## src/rtl/hamming_encoder_tx_if.sv

```systemverilog
// Handshake bundle between a word source, the Hamming(7,4) encoder/FIFO and its consumer.
interface hamming_encoder_tx_if #(
  parameter int unsigned CNT_W = 8
);
  logic [3:0]       data_in;
  logic             in_valid;
  logic             in_ready;
  logic [2:0]       err_pos;
  logic [6:0]       out_code;
  logic             out_valid;
  logic             out_ready;
  logic [CNT_W-1:0] words_sent;
  logic             inj_pending;

  modport master (
    output data_in, in_valid, err_pos, out_ready,
    input  in_ready, out_code, out_valid, words_sent, inj_pending
  );

  modport slave (
    input  data_in, in_valid, err_pos, out_ready,
    output in_ready, out_code, out_valid, words_sent, inj_pending
  );
endinterface

```

## src/rtl/hamming_encoder_tx.sv

```systemverilog
// Hamming(7,4) encoder with optional single-bit error injection, buffered in a small FIFO.
module hamming_encoder_tx #(
  parameter int unsigned DEPTH = 2,
  parameter int unsigned CNT_W = 8
) (
  input logic                clk,
  input logic                rst,
  hamming_encoder_tx_if.slave bus
);
  localparam int unsigned PTR_W = (DEPTH > 1) ? $clog2(DEPTH) : 1;
  localparam int unsigned OCC_W = PTR_W + 1;
  localparam int unsigned CODE_W = 7;
  localparam int unsigned ENT_W = CODE_W + 1;

  logic [ENT_W-1:0] mem_q [DEPTH];
  logic [ENT_W-1:0] mem_d [DEPTH];
  logic [PTR_W-1:0] wr_ptr_q, wr_ptr_d;
  logic [PTR_W-1:0] rd_ptr_q, rd_ptr_d;
  logic [OCC_W-1:0] occ_q, occ_d;
  logic [CNT_W-1:0] sent_q, sent_d;

  logic              full, empty, push, pop;
  logic              p1, p2, p4;
  logic [CODE_W-1:0] code_enc, inj_mask;
  logic [ENT_W-1:0]  entry;

  // Encode and inject at accept time; the stored flag marks injected entries.
  always_comb begin
    p1       = bus.data_in[0] ^ bus.data_in[1] ^ bus.data_in[3];
    p2       = bus.data_in[0] ^ bus.data_in[2] ^ bus.data_in[3];
    p4       = bus.data_in[1] ^ bus.data_in[2] ^ bus.data_in[3];
    code_enc = {bus.data_in[3], bus.data_in[2], bus.data_in[1], p4, bus.data_in[0], p2, p1};
    inj_mask = '0;
    if (bus.err_pos != 3'd0) begin
      inj_mask[bus.err_pos - 3'd1] = 1'b1;
    end
    entry = {(bus.err_pos != 3'd0), code_enc ^ inj_mask};
  end

  assign full  = (occ_q == OCC_W'(DEPTH));
  assign empty = (occ_q == '0);
  assign push  = bus.in_valid && !full && !rst;
  assign pop   = !empty && bus.out_ready;

  assign bus.in_ready    = !full && !rst;
  assign bus.out_valid   = !empty;
  assign bus.out_code    = empty ? '0 : mem_q[rd_ptr_q][CODE_W-1:0];
  assign bus.inj_pending = empty ? 1'b0 : mem_q[rd_ptr_q][ENT_W-1];
  assign bus.words_sent  = sent_q;

  always_comb begin
    for (int i = 0; i < int'(DEPTH); i++) begin
      mem_d[i] = mem_q[i];
    end
    wr_ptr_d = wr_ptr_q;
    rd_ptr_d = rd_ptr_q;
    occ_d    = occ_q;
    sent_d   = sent_q;

    if (push) begin
      mem_d[wr_ptr_q] = entry;
      wr_ptr_d        = wr_ptr_q + PTR_W'(1);
    end
    if (pop) begin
      rd_ptr_d = rd_ptr_q + PTR_W'(1);
      sent_d   = sent_q + CNT_W'(1);
    end
    // Occupancy holds when a push and a pop coincide.
    case ({push, pop})
      2'b10:   occ_d = occ_q + OCC_W'(1);
      2'b01:   occ_d = occ_q - OCC_W'(1);
      default: occ_d = occ_q;
    endcase
  end

  always_ff @(posedge clk) begin
    if (rst) begin
      for (int i = 0; i < int'(DEPTH); i++) begin
        mem_q[i] <= '0;
      end
      wr_ptr_q <= '0;
      rd_ptr_q <= '0;
      occ_q    <= '0;
      sent_q   <= '0;
    end else begin
      for (int i = 0; i < int'(DEPTH); i++) begin
        mem_q[i] <= mem_d[i];
      end
      wr_ptr_q <= wr_ptr_d;
      rd_ptr_q <= rd_ptr_d;
      occ_q    <= occ_d;
      sent_q   <= sent_d;
    end
  end
endmodule

```

## src/flat_wrapper.sv

```systemverilog
// flat-port wrapper written by rule: the top's interface ports become plain ports
module hamming_encoder_tx_flat 
#(
  parameter int unsigned DEPTH = 2,
  parameter int unsigned CNT_W = 8
)
  (clk, rst, bus_data_in, bus_in_valid, bus_err_pos, bus_out_ready, bus_in_ready, bus_out_code, bus_out_valid, bus_words_sent, bus_inj_pending);
  hamming_encoder_tx_if #(.CNT_W(CNT_W)) bus_i ();
  input logic clk;
  input logic rst;
  input wire logic [$bits(bus_i.data_in)-1:0] bus_data_in;
  input wire logic [$bits(bus_i.in_valid)-1:0] bus_in_valid;
  input wire logic [$bits(bus_i.err_pos)-1:0] bus_err_pos;
  input wire logic [$bits(bus_i.out_ready)-1:0] bus_out_ready;
  output wire logic [$bits(bus_i.in_ready)-1:0] bus_in_ready;
  output wire logic [$bits(bus_i.out_code)-1:0] bus_out_code;
  output wire logic [$bits(bus_i.out_valid)-1:0] bus_out_valid;
  output wire logic [$bits(bus_i.words_sent)-1:0] bus_words_sent;
  output wire logic [$bits(bus_i.inj_pending)-1:0] bus_inj_pending;
  assign bus_i.data_in = bus_data_in;
  assign bus_i.in_valid = bus_in_valid;
  assign bus_i.err_pos = bus_err_pos;
  assign bus_i.out_ready = bus_out_ready;
  assign bus_in_ready = bus_i.in_ready;
  assign bus_out_code = bus_i.out_code;
  assign bus_out_valid = bus_i.out_valid;
  assign bus_words_sent = bus_i.words_sent;
  assign bus_inj_pending = bus_i.inj_pending;
  hamming_encoder_tx #(.DEPTH(DEPTH), .CNT_W(CNT_W)) u_core (.clk(clk), .rst(rst), .bus(bus_i));
endmodule
```

## config.mk

```make
export PLATFORM = ihp-sg13g2
export DESIGN_NAME = hamming_encoder_tx_flat
export DESIGN_NICKNAME = d
export VERILOG_FILES = /design/src/rtl/hamming_encoder_tx_if.sv /design/src/rtl/hamming_encoder_tx.sv /design/src/flat_wrapper.sv
export SDC_FILE = /design/constraint.sdc
export NUM_CORES = 1
export LEC_CHECK = 0
export BUFFER_PORTS_ARGS = -buffer_cell sg13g2_buf_2
export CAP_MARGIN = 20
export CORE_MARGIN = 20
export CORE_UTILIZATION = 50
export CTS_CLUSTER_DIAMETER = 100
export DETAILED_ROUTE_END_ITERATION = 8
export GPL_TIMING_DRIVEN = 1
export HOLD_SLACK_MARGIN = 0.15
export PLACE_DENSITY = 0.84
export SYNTH_ARGS = -nofsm -noshare
export SYNTH_HDL_FRONTEND = slang
export SYNTH_SLANG_ARGS = --single-unit
```

## constraint.sdc

```tcl
create_clock -name clk -period 1 [get_ports clk]
set_clock_uncertainty 0.2 [all_clocks]
set_input_delay 0.1 -clock clk [delete_from_list [all_inputs] [get_ports clk]]
set_output_delay 0.1 -clock clk [all_outputs]
set_load 0.005 [all_outputs]
```

==> metrics.yaml, run 1 <==
status:
  status: "complete, but fails checks"
  violations: "negative setup slack"
synth:
  yosys-mux-area-fraction_pct: 1.23
  synth-compound-area-share_pct: 9.21
  synth_xor_area_share_pct: 9.83
  syn_inst: 181
  yosysWarnings: 1
  netlist_area_um2: 2950
  synth.ff_latch_count: 29
  avgSynthCellArea_um2: 16.3
  synth_comb_area_leader: "simple AND/OR/NAND/NOR gates"
  yosysUniqueCellTypes: 27
  yosys.area_share.simple_pct: 25.7
  seq_area_frac_synth_pct: 48.1
clock_network:
  cts.sinks: 29
  insertion_delay_ns: 0.22
  clock_path_buffers: 2
  h-tree-depth: 3
  cts_tree: "built"
  path_clk_slew_ns: 0.04
  clockRootBuffer: "buf_4"
  cts_buffers: 9
setup_path:
  rr_startpoint: "u_core.occ_q[1]$_SDFFE_PP0P_"
  path_cells: "nor2b_2, nor4_2, buf_2, o21ai_1, a21oi_1"
  end_kind: "flop"
  reg2reg_setup_slack_ns: -0.19
  reg2reg_depth: 5
  cp_slowest_cell: "dfrbpq_2"
  crit_fanout: 6
  critical-path-top-delay-family: "simple AND/OR/NAND/NOR gates"
  slowest_delay_ns: 0.22
  start_kind: "flop"
  worstPathRequired_ns: 0.89
  cp.arrival_ns: 1.08
  critPathKind: "reg -> reg"
  r2r_end: "u_core.mem_q[0][1]$_SDFFE_PP0P_"
  critPathBufInv: 1
global_route:
  grt_usage_pct: 6.92
  grt_use_metal4_pct: 0
  busiest_layer: "Metal2"
  antenna_found_initial: 0
  grt_first_pass_wirelength_mm: 10.4
  grt_max_degree: 9
  grt_pass1_vias: 1543
  metal2_usage_pct: 20.9
  grt_overflow_total: 0
  grtUsagemetal3_pct: 8.46
finish:
  nets: 305
  antenna_cells: 0
  synthToLayoutAreaGrowth_pct: 43.9
  drive_above_1_share_pct: 29.8
  final_core_utilization_pct: 77.5
  stdcell_area_um2: 4250
  stdcell_count: 299
detailed_routing:
  vias: 1701
  viasPerCell: 5.69
  totalWireLength_mm: 7.31
  drt_pass1_iterations: 4
  drt_iter0_drc: 96
  wire_per_inst_um: 24.5
  final_antenna_net_count: 0
  route.detailed.drc: 0
floorplan:
  num_rows: 19
  core_area_um2: 5480
  num_tap_cells: 0
  io_pins: 29
  die_y_um: 117
  start_util_pct: 53.9
  die_w_um: 117
  die_area_um2: 13700
timing:
  setup_viol: 38
  tns_ns: -4.16
  worst_pin_slew_ns: 0.240
  drv_fanout: 0
  rsz0062_at_grt: "true"
  whs_ns: 0.00473
  post-route-min-period_ns: 1.19
  timing.final.ws_setup_ns: -0.193
  drv_slew: 0
  max-slew-margin-rel_pct: 90.4
  fmax_ghz: 0.838
  fin_crit_sh_pct: 119
  hold_viol: 0
power:
  p_leak_nw: 109
  power.density_nw_per_um2: 650
  ir_drop_uv: 7230
  power_frac_clock_pct: 25.8
  p_switching_mw: 0.554
  seqPwrFrac_pct: 60.3
  total_power_mw: 2.76
  intPower_mw: 2.21
  swShare_pct: 20.0
  p_comb_share_pct: 13.9
placed_design:
  placed_cells: 263
  portBuffers: 28
  dp_hpwl_mm: 4.37
  place.gp.congestion: 0.502
  dp_slack_ns: -0.0746
  placed_area_um2: 3620
flow_run:
  max-cap-violations: 0
hold_path:
  hp-class: "in -> reg"
  hold_path_depth: 4
  hp-start: "bus_in_valid"
  min_to: "u_core.occ_q[0]$_SDFFE_PP0P_"
## cells in the final DEF, fill, tap and decap left out
| master | Yosys | routed |
|---|---|---|
| a21oi_1 | 16 | 7 |
| a21oi_2 | 0 | 9 |
| and2_1 | 5 | 5 |
| and3_1 | 1 | 1 |
| buf_1 | 2 | 32 |
| buf_16 | 0 | 1 |
| buf_2 | 1 | 37 |
| buf_4 | 3 | 11 |
| buf_8 | 2 | 7 |
| dfrbpq_1 | 29 | 26 |
| dfrbpq_2 | 0 | 3 |
| dlygate4sd3_1 | 0 | 7 |
| inv_1 | 10 | 11 |
| inv_2 | 0 | 2 |
| mux2_1 | 2 | 2 |
| nand2_1 | 13 | 12 |
| nand2_2 | 0 | 1 |
| nand2b_1 | 10 | 10 |
| nand3_1 | 9 | 9 |
| nand3b_1 | 4 | 4 |
| nand4_1 | 2 | 2 |
| nor2_1 | 16 | 11 |
| nor2_2 | 1 | 6 |
| nor2b_1 | 4 | 4 |
| nor2b_2 | 1 | 1 |
| nor3_1 | 6 | 4 |
| nor3_2 | 4 | 6 |
| nor4_2 | 1 | 5 |
| o21ai_1 | 14 | 14 |
| tiehi | 1 | 29 |
| xnor2_1 | 16 | 16 |
| xor2_1 | 4 | 4 |
## metal layers
metal	routed length [um]	vias to the layer above	share of wire (%)
Metal1	-	831	-
Metal2	4280	790	58
Metal3	2580	78	35
Metal4	451	2	6.2
Metal5	8	-	0.11
## cell usage after synthesis, drive strengths merged
cell	number	share of area, %
nand2	13	3.2
xnor2	16	7.9
nand2b	10	3.1
nor3	10	4.1
mux2	2	1.2
and3	1	0.43
buf	8	3.9
and2	5	1.5
nor2b	5	1.7
nor4	5	2.2
tiehi	1	0.25
nand3b	4	1.7
nand4	2	0.74
o21ai	14	4.3
nor2	17	4.3
xor2	4	2.0
a21oi	16	4.9
nand3	9	2.8
dfrbpq	29	48
inv	10	1.8
## power by group through the flow
stage	registers, mW	clock network (mW)	logic (mW)
6_report	1.67	0.713	0.385
5_1_grt	1.67	0.763	0.414
4_1_cts	1.66	0.694	0.336
3_5_place_dp	1.68	0	0.280
3_3_place_gp	1.68	0	0.271
2_1_floorplan	1.67	0	0.176
## cells by family (layout without fill, tap and decap cells)
logic type | count (synthesis) | in the layout
compound gates | 30 | 30
other cells | 1 | 29
buf+inv | 18 | 108
mux | 2 | 2
xor+xnor | 20 | 20
flops | 29 | 29
simple gates | 81 | 81
## worst register-to-register path, stage by stage, from the launching register on
cell and delay [ns]:
dfrbpq_2 0.22, nor2b_2 0.11, nor4_2 0.20, buf_2 0.18, o21ai_1 0.07, a21oi_1 0.08
## state kept, by name, summed over array words and instances (netlist names), named ones only
register / cells
u_core.occ_q: 2
u_core.wr_ptr_q: 1
u_core.rd_ptr_q: 1
u_core.mem_q: 16
u_core.bus.words_sent: 8
## layout make-up
cell class,instances,area (um2)
fillers,222,1230
inverters,10,58.1
flip-flops and latches,29,1430
repair buffers,82,893
tie cells,29,210
clock buffers,13,160
multi-input cells,133,1490
clock inverters,3,16.3
## repair_timing
action | 4_1_cts | 5_1_grt
endpoints found under the setup margin | 35 | 39
hold buffers | 6 | 2
endpoints found under the hold margin | 29 | 20
gates resized for setup | 24 | 15
pin swaps | 29 | 9
setup buffers | 7 | 7
## worst max-delay path by stage
stage	from	to	slack, ns	depth (start not counted)
6_report	u_core.occ_q[1]$_SDFFE_PP0P_	u_core.mem_q[0][1]$_SDFFE_PP0P_	-0.19	5
5_1_grt	u_core.occ_q[1]$_SDFFE_PP0P_	u_core.mem_q[0][1]$_SDFFE_PP0P_	-0.21	5
4_1_cts	u_core.occ_q[1]$_SDFFE_PP0P_	u_core.mem_q[0][1]$_SDFFE_PP0P_	-0.1	5
3_5_place_dp	u_core.occ_q[1]$_SDFFE_PP0P_	u_core.mem_q[0][1]$_SDFFE_PP0P_	-0.07	5
3_3_place_gp	u_core.bus.words_sent[1]$_SDFFE_PP0P_	u_core.bus.words_sent[7]$_SDFFE_PP0P_	-0.06	4
2_1_floorplan	u_core.bus.words_sent[2]$_SDFFE_PP0P_	u_core.bus.words_sent[7]$_SDFFE_PP0P_	-0.04	4
Note: power is estimated with default switching activity, not from simulation.
==> run 2, diff against run 1 <==
--- a/config.mk
+++ b/config.mk
@@ -13,7 +13,7 @@
 export DETAILED_ROUTE_END_ITERATION = 8
 export GPL_TIMING_DRIVEN = 1
 export HOLD_SLACK_MARGIN = 0.15
-export PLACE_DENSITY = 0.84
+export PLACE_DENSITY = 0.73
 export SYNTH_ARGS = -nofsm -noshare
 export SYNTH_HDL_FRONTEND = slang
 export SYNTH_SLANG_ARGS = --single-unit
==> constraint.sdc (replaced) <==
create_clock -name clk -period 1.5 [get_ports clk]
set_clock_uncertainty 0.2 [all_clocks]
set_input_delay 0.15 -clock clk [delete_from_list [all_inputs] [get_ports clk]]
set_output_delay 0.15 -clock clk [all_outputs]
set_load 0.005 [all_outputs]
==> run 2 against run 1 <==
  * The run now ends clean
  * Global-route usage decreased by 0.93 points
  * Cell count decreased by 4.0%
  * Worst setup slack improved by 0.25 ns
  * Largest power group unchanged
==> metrics.yaml, run 2 (same netlist as run 1, synthesis figures left out) <==
status:
  status: "completed"
global_route:
  antenna_found_initial: 0
  grt_overflow_total: 0
  grt_usage_pct: 6.00
  grt_max_degree: 9
  grt_first_pass_wirelength_mm: 9.32
  grt_pass1_vias: 1557
detailed_routing:
  totalWireLength_mm: 5.56
  vias: 1483
  viasPerCell: 5.17
  drt_iter0_drc: 59
  wire_per_inst_um: 19.4
  drt_pass1_iterations: 4
  final_antenna_net_count: 0
  route.detailed.drc: 0
timing:
  post-route-min-period_ns: 1.44
  hold_viol: 0
  fmax_ghz: 0.692
  max-slew-margin-rel_pct: 87.6
  setup_viol: 0
  timing.final.ws_setup_ns: 0.0551
  drv_slew: 0
  worst_pin_slew_ns: 0.310
  rsz0062_at_grt: "false"
  drv_fanout: 0
  fin_crit_sh_pct: 96.3
  tns_ns: 0
floorplan:
  die_y_um: 117
  num_rows: 19
  die_area_um2: 13700
  start_util_pct: 53.9
  die_w_um: 117
  io_pins: 29
  core_area_um2: 5480
  num_tap_cells: 0
setup_path:
  crit_fanout: 7
  path_cells: "dlygate4sd3_1, buf_2, nand3_1, xor2_1, dlygate4sd3_1, o21ai_1"
  cp.arrival_ns: 1.33
  cp_slowest_cell: "dlygate4sd3_1"
  rr_startpoint: "u_core.occ_q[0]$_SDFFE_PP0P_"
  startpoint: "bus_err_pos[0]"
  critPathKind: "in -> reg"
  critical_path.most_common_cell: "dlygate4sd3_1"
  worstPathRequired_ns: 1.38
  start_kind: "input port"
  end_kind: "flop"
  slowest_delay_ns: 0.40
placed_design:
  dp_slack_ns: 0.227
  place.gp.congestion: 0.534
  dp_hpwl_mm: 3.85
  portBuffers: 28
finish:
  antenna_cells: 0
  nFillCells: 256
  synthToLayoutAreaGrowth_pct: 36.8
  nets: 297
  ff_latch_area_um2: 1420
  drive_above_1_share_pct: 15.3
  top_register: "u_core.mem_q"
  multi_input_area_um2: 1360
  final_core_utilization_pct: 73.7
  largest_reg_flops: 16
  layout_common_cells: "29 x dfrbpq_1, 29 x tiehi, 29 x dlygate4sd3_1"
hold_path:
  hp-class: "reg -> reg"
  hp-start: "u_core.bus.words_sent[5]$_SDFFE_PP0P_"
clock_network:
  cts_buffers: 9
  h-tree-depth: 3
  clockRootBuffer: "buf_4"
  clock_path_buffers: 2
  cts.sinks: 29
  path_clk_slew_ns: 0.04
  cts-resized-gates: 0
  insertion_delay_ns: 0.21
  cts_tree: "built"
power:
  ir_drop_uv: 6270
  total_power_mw: 1.73
  power.density_nw_per_um2: 427
  p_leak_nw: 113
flow_run:
  max-cap-violations: 0
## run 2: metal layers
layer / track usage [%] / part of all wire [%] / vias to the layer above / wire [um]
Metal5: 0 / 0 / - / 0
Metal4: 0 / 1.6 / 0 / 89
Metal3: 9.96 / 45 / 26 / 2510
Metal2: 14.6 / 53 / 651 / 2950
Metal1: - / - / 806 / -
## run 2: through the flow
| stage | hold slack, ns | area (um2) | std cells |
|---|---|---|---|
| final | 0.149 | 4040 | 287 |
| after global routing | 0.168 | 4040 | 287 |
| after CTS | 0.151 | 4070 | 286 |
| after detailed placement | 0.0810 | 3380 | 241 |
| after global placement | 0.0751 | 3380 | 241 |
| after floorplan | 0.0668 | 3160 | 209 |
## run 2: what timing repair did
item	CTS	global route
setup buffers	0	5
hold buffers	33	0
endpoints found under the setup margin	0	12
hold endpoints to repair	25	0
## run 2: critical path: cells and delay by family
family	cells	cell delay (ns)
compound gates	1	0.09
xor+xnor	1	0.12
buf+inv	3	0.86
simple gates	1	0.10
## run 2: power breakdown
part | switching (mW) | internal, mW
clock | 0.184 | 0.225
sequential | 0.0156 | 1.09
combinational | 0.102 | 0.109
total | 0.301 | 1.42
## run 2: final timing paths
kind,endpoint,cells past startpoint,slack (ns)
min reg2reg,u_core.bus.words_sent[5]$_SDFFE_PP0P_,2,0.15
max reg2reg,u_core.bus.words_sent[1]$_SDFFE_PP0P_,5,0.17
min,u_core.bus.words_sent[5]$_SDFFE_PP0P_,2,0.15
max,u_core.mem_q[1][6]$_SDFFE_PP0P_,6,0.06
## run 2: final cells by class
type / count / area share (%)
tie: 29 / 5.21
inverter: 10 / 1.35
sequential: 29 / 35.2
clock buffer: 9 / 3.23
clock inverter: 3 / 0.404
multi-input combinational: 133 / 33.6
timing repair buffer: 74 / 21.1
==> run 3, diff against run 2 <==
==> constraint.sdc (replaced) <==
create_clock -name clk -period 1.5 [get_ports clk]
set_clock_uncertainty 0.2 [all_clocks]
set_input_delay 0.225 -clock clk [delete_from_list [all_inputs] [get_ports clk]]
set_output_delay 0.225 -clock clk [all_outputs]
set_load 0.005 [all_outputs]
==> run 3 against run 2 <==
  * Sequential power hardly changed
  * First-iteration DRC count is 54% higher
  * Design area hardly changed
  * Cell count stayed put
  * Non-clock buffer count stayed put
==> metrics.yaml, run 3 (same netlist as run 1, synthesis figures left out) <==
status:
  status: "completed"
timing:
  drv_fanout: 0
  fmax_ghz: 0.690
  worst_pin_slew_ns: 0.209
  fin_crit_sh_pct: 96.7
  setup_viol: 0
  tns_ns: 0
  max-slew-margin-rel_pct: 91.7
  timing.final.ws_setup_ns: 0.0499
  drv_slew: 0
  post-route-min-period_ns: 1.45
  rsz0062_at_grt: "false"
  hold_viol: 0
hold_path:
  hp-start: "u_core.mem_q[0][5]$_SDFFE_PP0P_"
  hp-class: "reg -> reg"
  min_to: "u_core.mem_q[0][5]$_SDFFE_PP0P_"
  hold_path_depth: 2
finish:
  nets: 297
  antenna_cells: 0
  synthToLayoutAreaGrowth_pct: 36.7
  stdcell_count: 287
  stdcell_area_um2: 4040
  largest_reg_flops: 16
  layout_common_cells: "29 x dfrbpq_1, 29 x tiehi, 28 x buf_2"
  drive_above_1_share_pct: 16.0
  top_register: "u_core.mem_q"
setup_path:
  reg2reg_depth: 5
  cp.arrival_ns: 1.35
  rr_startpoint: "u_core.occ_q[0]$_SDFFE_PP0P_"
  r2r_end: "u_core.bus.words_sent[1]$_SDFFE_PP0P_"
  end_kind: "flop"
  crit_fanout: 8
  reg2reg_setup_slack_ns: 0.20
  start_kind: "input port"
  worstPathRequired_ns: 1.40
  critPathKind: "in -> reg"
placed_design:
  place.gp.congestion: 0.536
  dp_slack_ns: 0.175
  placed_area_um2: 3380
  portBuffers: 28
  placed_cells: 241
  dp_hpwl_mm: 3.96
clock_network:
  cts.sinks: 29
  cts_buffers: 9
  h-tree-depth: 3
  clockRootBuffer: "buf_4"
  cts_tree: "built"
  path_clk_slew_ns: 0.04
  clock_path_buffers: 2
  insertion_delay_ns: 0.22
power:
  p_leak_nw: 116
  power.density_nw_per_um2: 430
  ir_drop_uv: 5470
detailed_routing:
  vias: 1494
  route.detailed.drc: 0
  drt_iter0_drc: 91
  totalWireLength_mm: 5.74
  viasPerCell: 5.21
  drt_pass1_iterations: 4
  wire_per_inst_um: 20.0
  final_antenna_net_count: 0
global_route:
  grt_pass1_vias: 1563
  grt_max_degree: 9
  grt_first_pass_wirelength_mm: 9.30
  antenna_found_initial: 0
  grt_overflow_total: 0
  grt_usage_pct: 6.16
floorplan:
  num_rows: 19
  die_y_um: 117
  die_area_um2: 13700
  num_tap_cells: 0
  start_util_pct: 53.9
  die_w_um: 117
  core_area_um2: 5480
  io_pins: 29
flow_run:
  max-cap-violations: 0
## run 3: changes by cell type in the layout (fill, tap and decap cells not counted)
| cell | change |
|---|---|
| buf_4 | +2 |
| dlygate4sd3_1 | -2 |
## run 3: metrics by stage
stage / total power, mW / util [%] / hold WS (ns)
2_1_floorplan: 1.23 / - / 0.0668
3_3_place_gp: 1.28 / 61.7 / 0.0816
3_5_place_dp: 1.28 / 61.7 / 0.0839
4_1_cts: 1.73 / 72.5 / 0.151
5_1_grt: 1.81 / 73.7 / 0.169
6_report: 1.74 / 73.7 / 0.155
## run 3: area by class of cell
cell class,instances,area (um2)
clock buffers,9,131
clock inverters,3,16.3
fillers,249,1440
inverters,10,54.4
multi-input cells,133,1360
flip-flops and latches,29,1420
tie cells,29,210
repair buffers,74,847
## run 3: routing by layer
layer / GRT usage [%] / routed length, um / vias up
Metal1: - / - / 808
Metal5: 0 / 0 / -
Metal3: 9.81 / 2530 / 49
Metal2: 15.6 / 3030 / 637
Metal4: 0 / 181 / 0
## run 3: repair_timing
| action | CTS | global route |
|---|---|---|
| gates resized for setup | 0 | 0 |
| hold buffers | 27 | 0 |
| setup buffers | 0 | 7 |
| setup endpoints to repair | 0 | 9 |
| hold endpoints to repair | 21 | 0 |
## run 3: power breakdown
part / switching [mW] / internal (mW)
Clock: 0.193 / 0.225
Sequential: 0.0159 / 1.09
Combinational: 0.103 / 0.107
Total: 0.312 / 1.42
## run 3: worst max path at each step
stage                                      start                                    end  slack (ns)
global placement                    bus_in_valid        u_core.mem_q[1][1]$_SDFFE_PP0P_        0.20
detailed placement  u_core.occ_q[0]$_SDFFE_PP0P_  u_core.bus.words_sent[5]$_SDFFE_PP0P_        0.18
finish                            bus_err_pos[2]        u_core.mem_q[1][7]$_SDFFE_PP0P_        0.05
CTS                                bus_out_ready  u_core.bus.words_sent[5]$_SDFFE_PP0P_        0.04
floorplan           u_core.occ_q[0]$_SDFFE_PP0P_  u_core.bus.words_sent[7]$_SDFFE_PP0P_        0.44
global route                      bus_err_pos[2]        u_core.mem_q[1][7]$_SDFFE_PP0P_        0.04
## run 3: critical path, stage by stage
cell and delay [ns]:
dlygate4sd3_1 0.38, buf_2 0.12, nor3_1 0.15, dlygate4sd3_1 0.41
o21ai_1 0.06
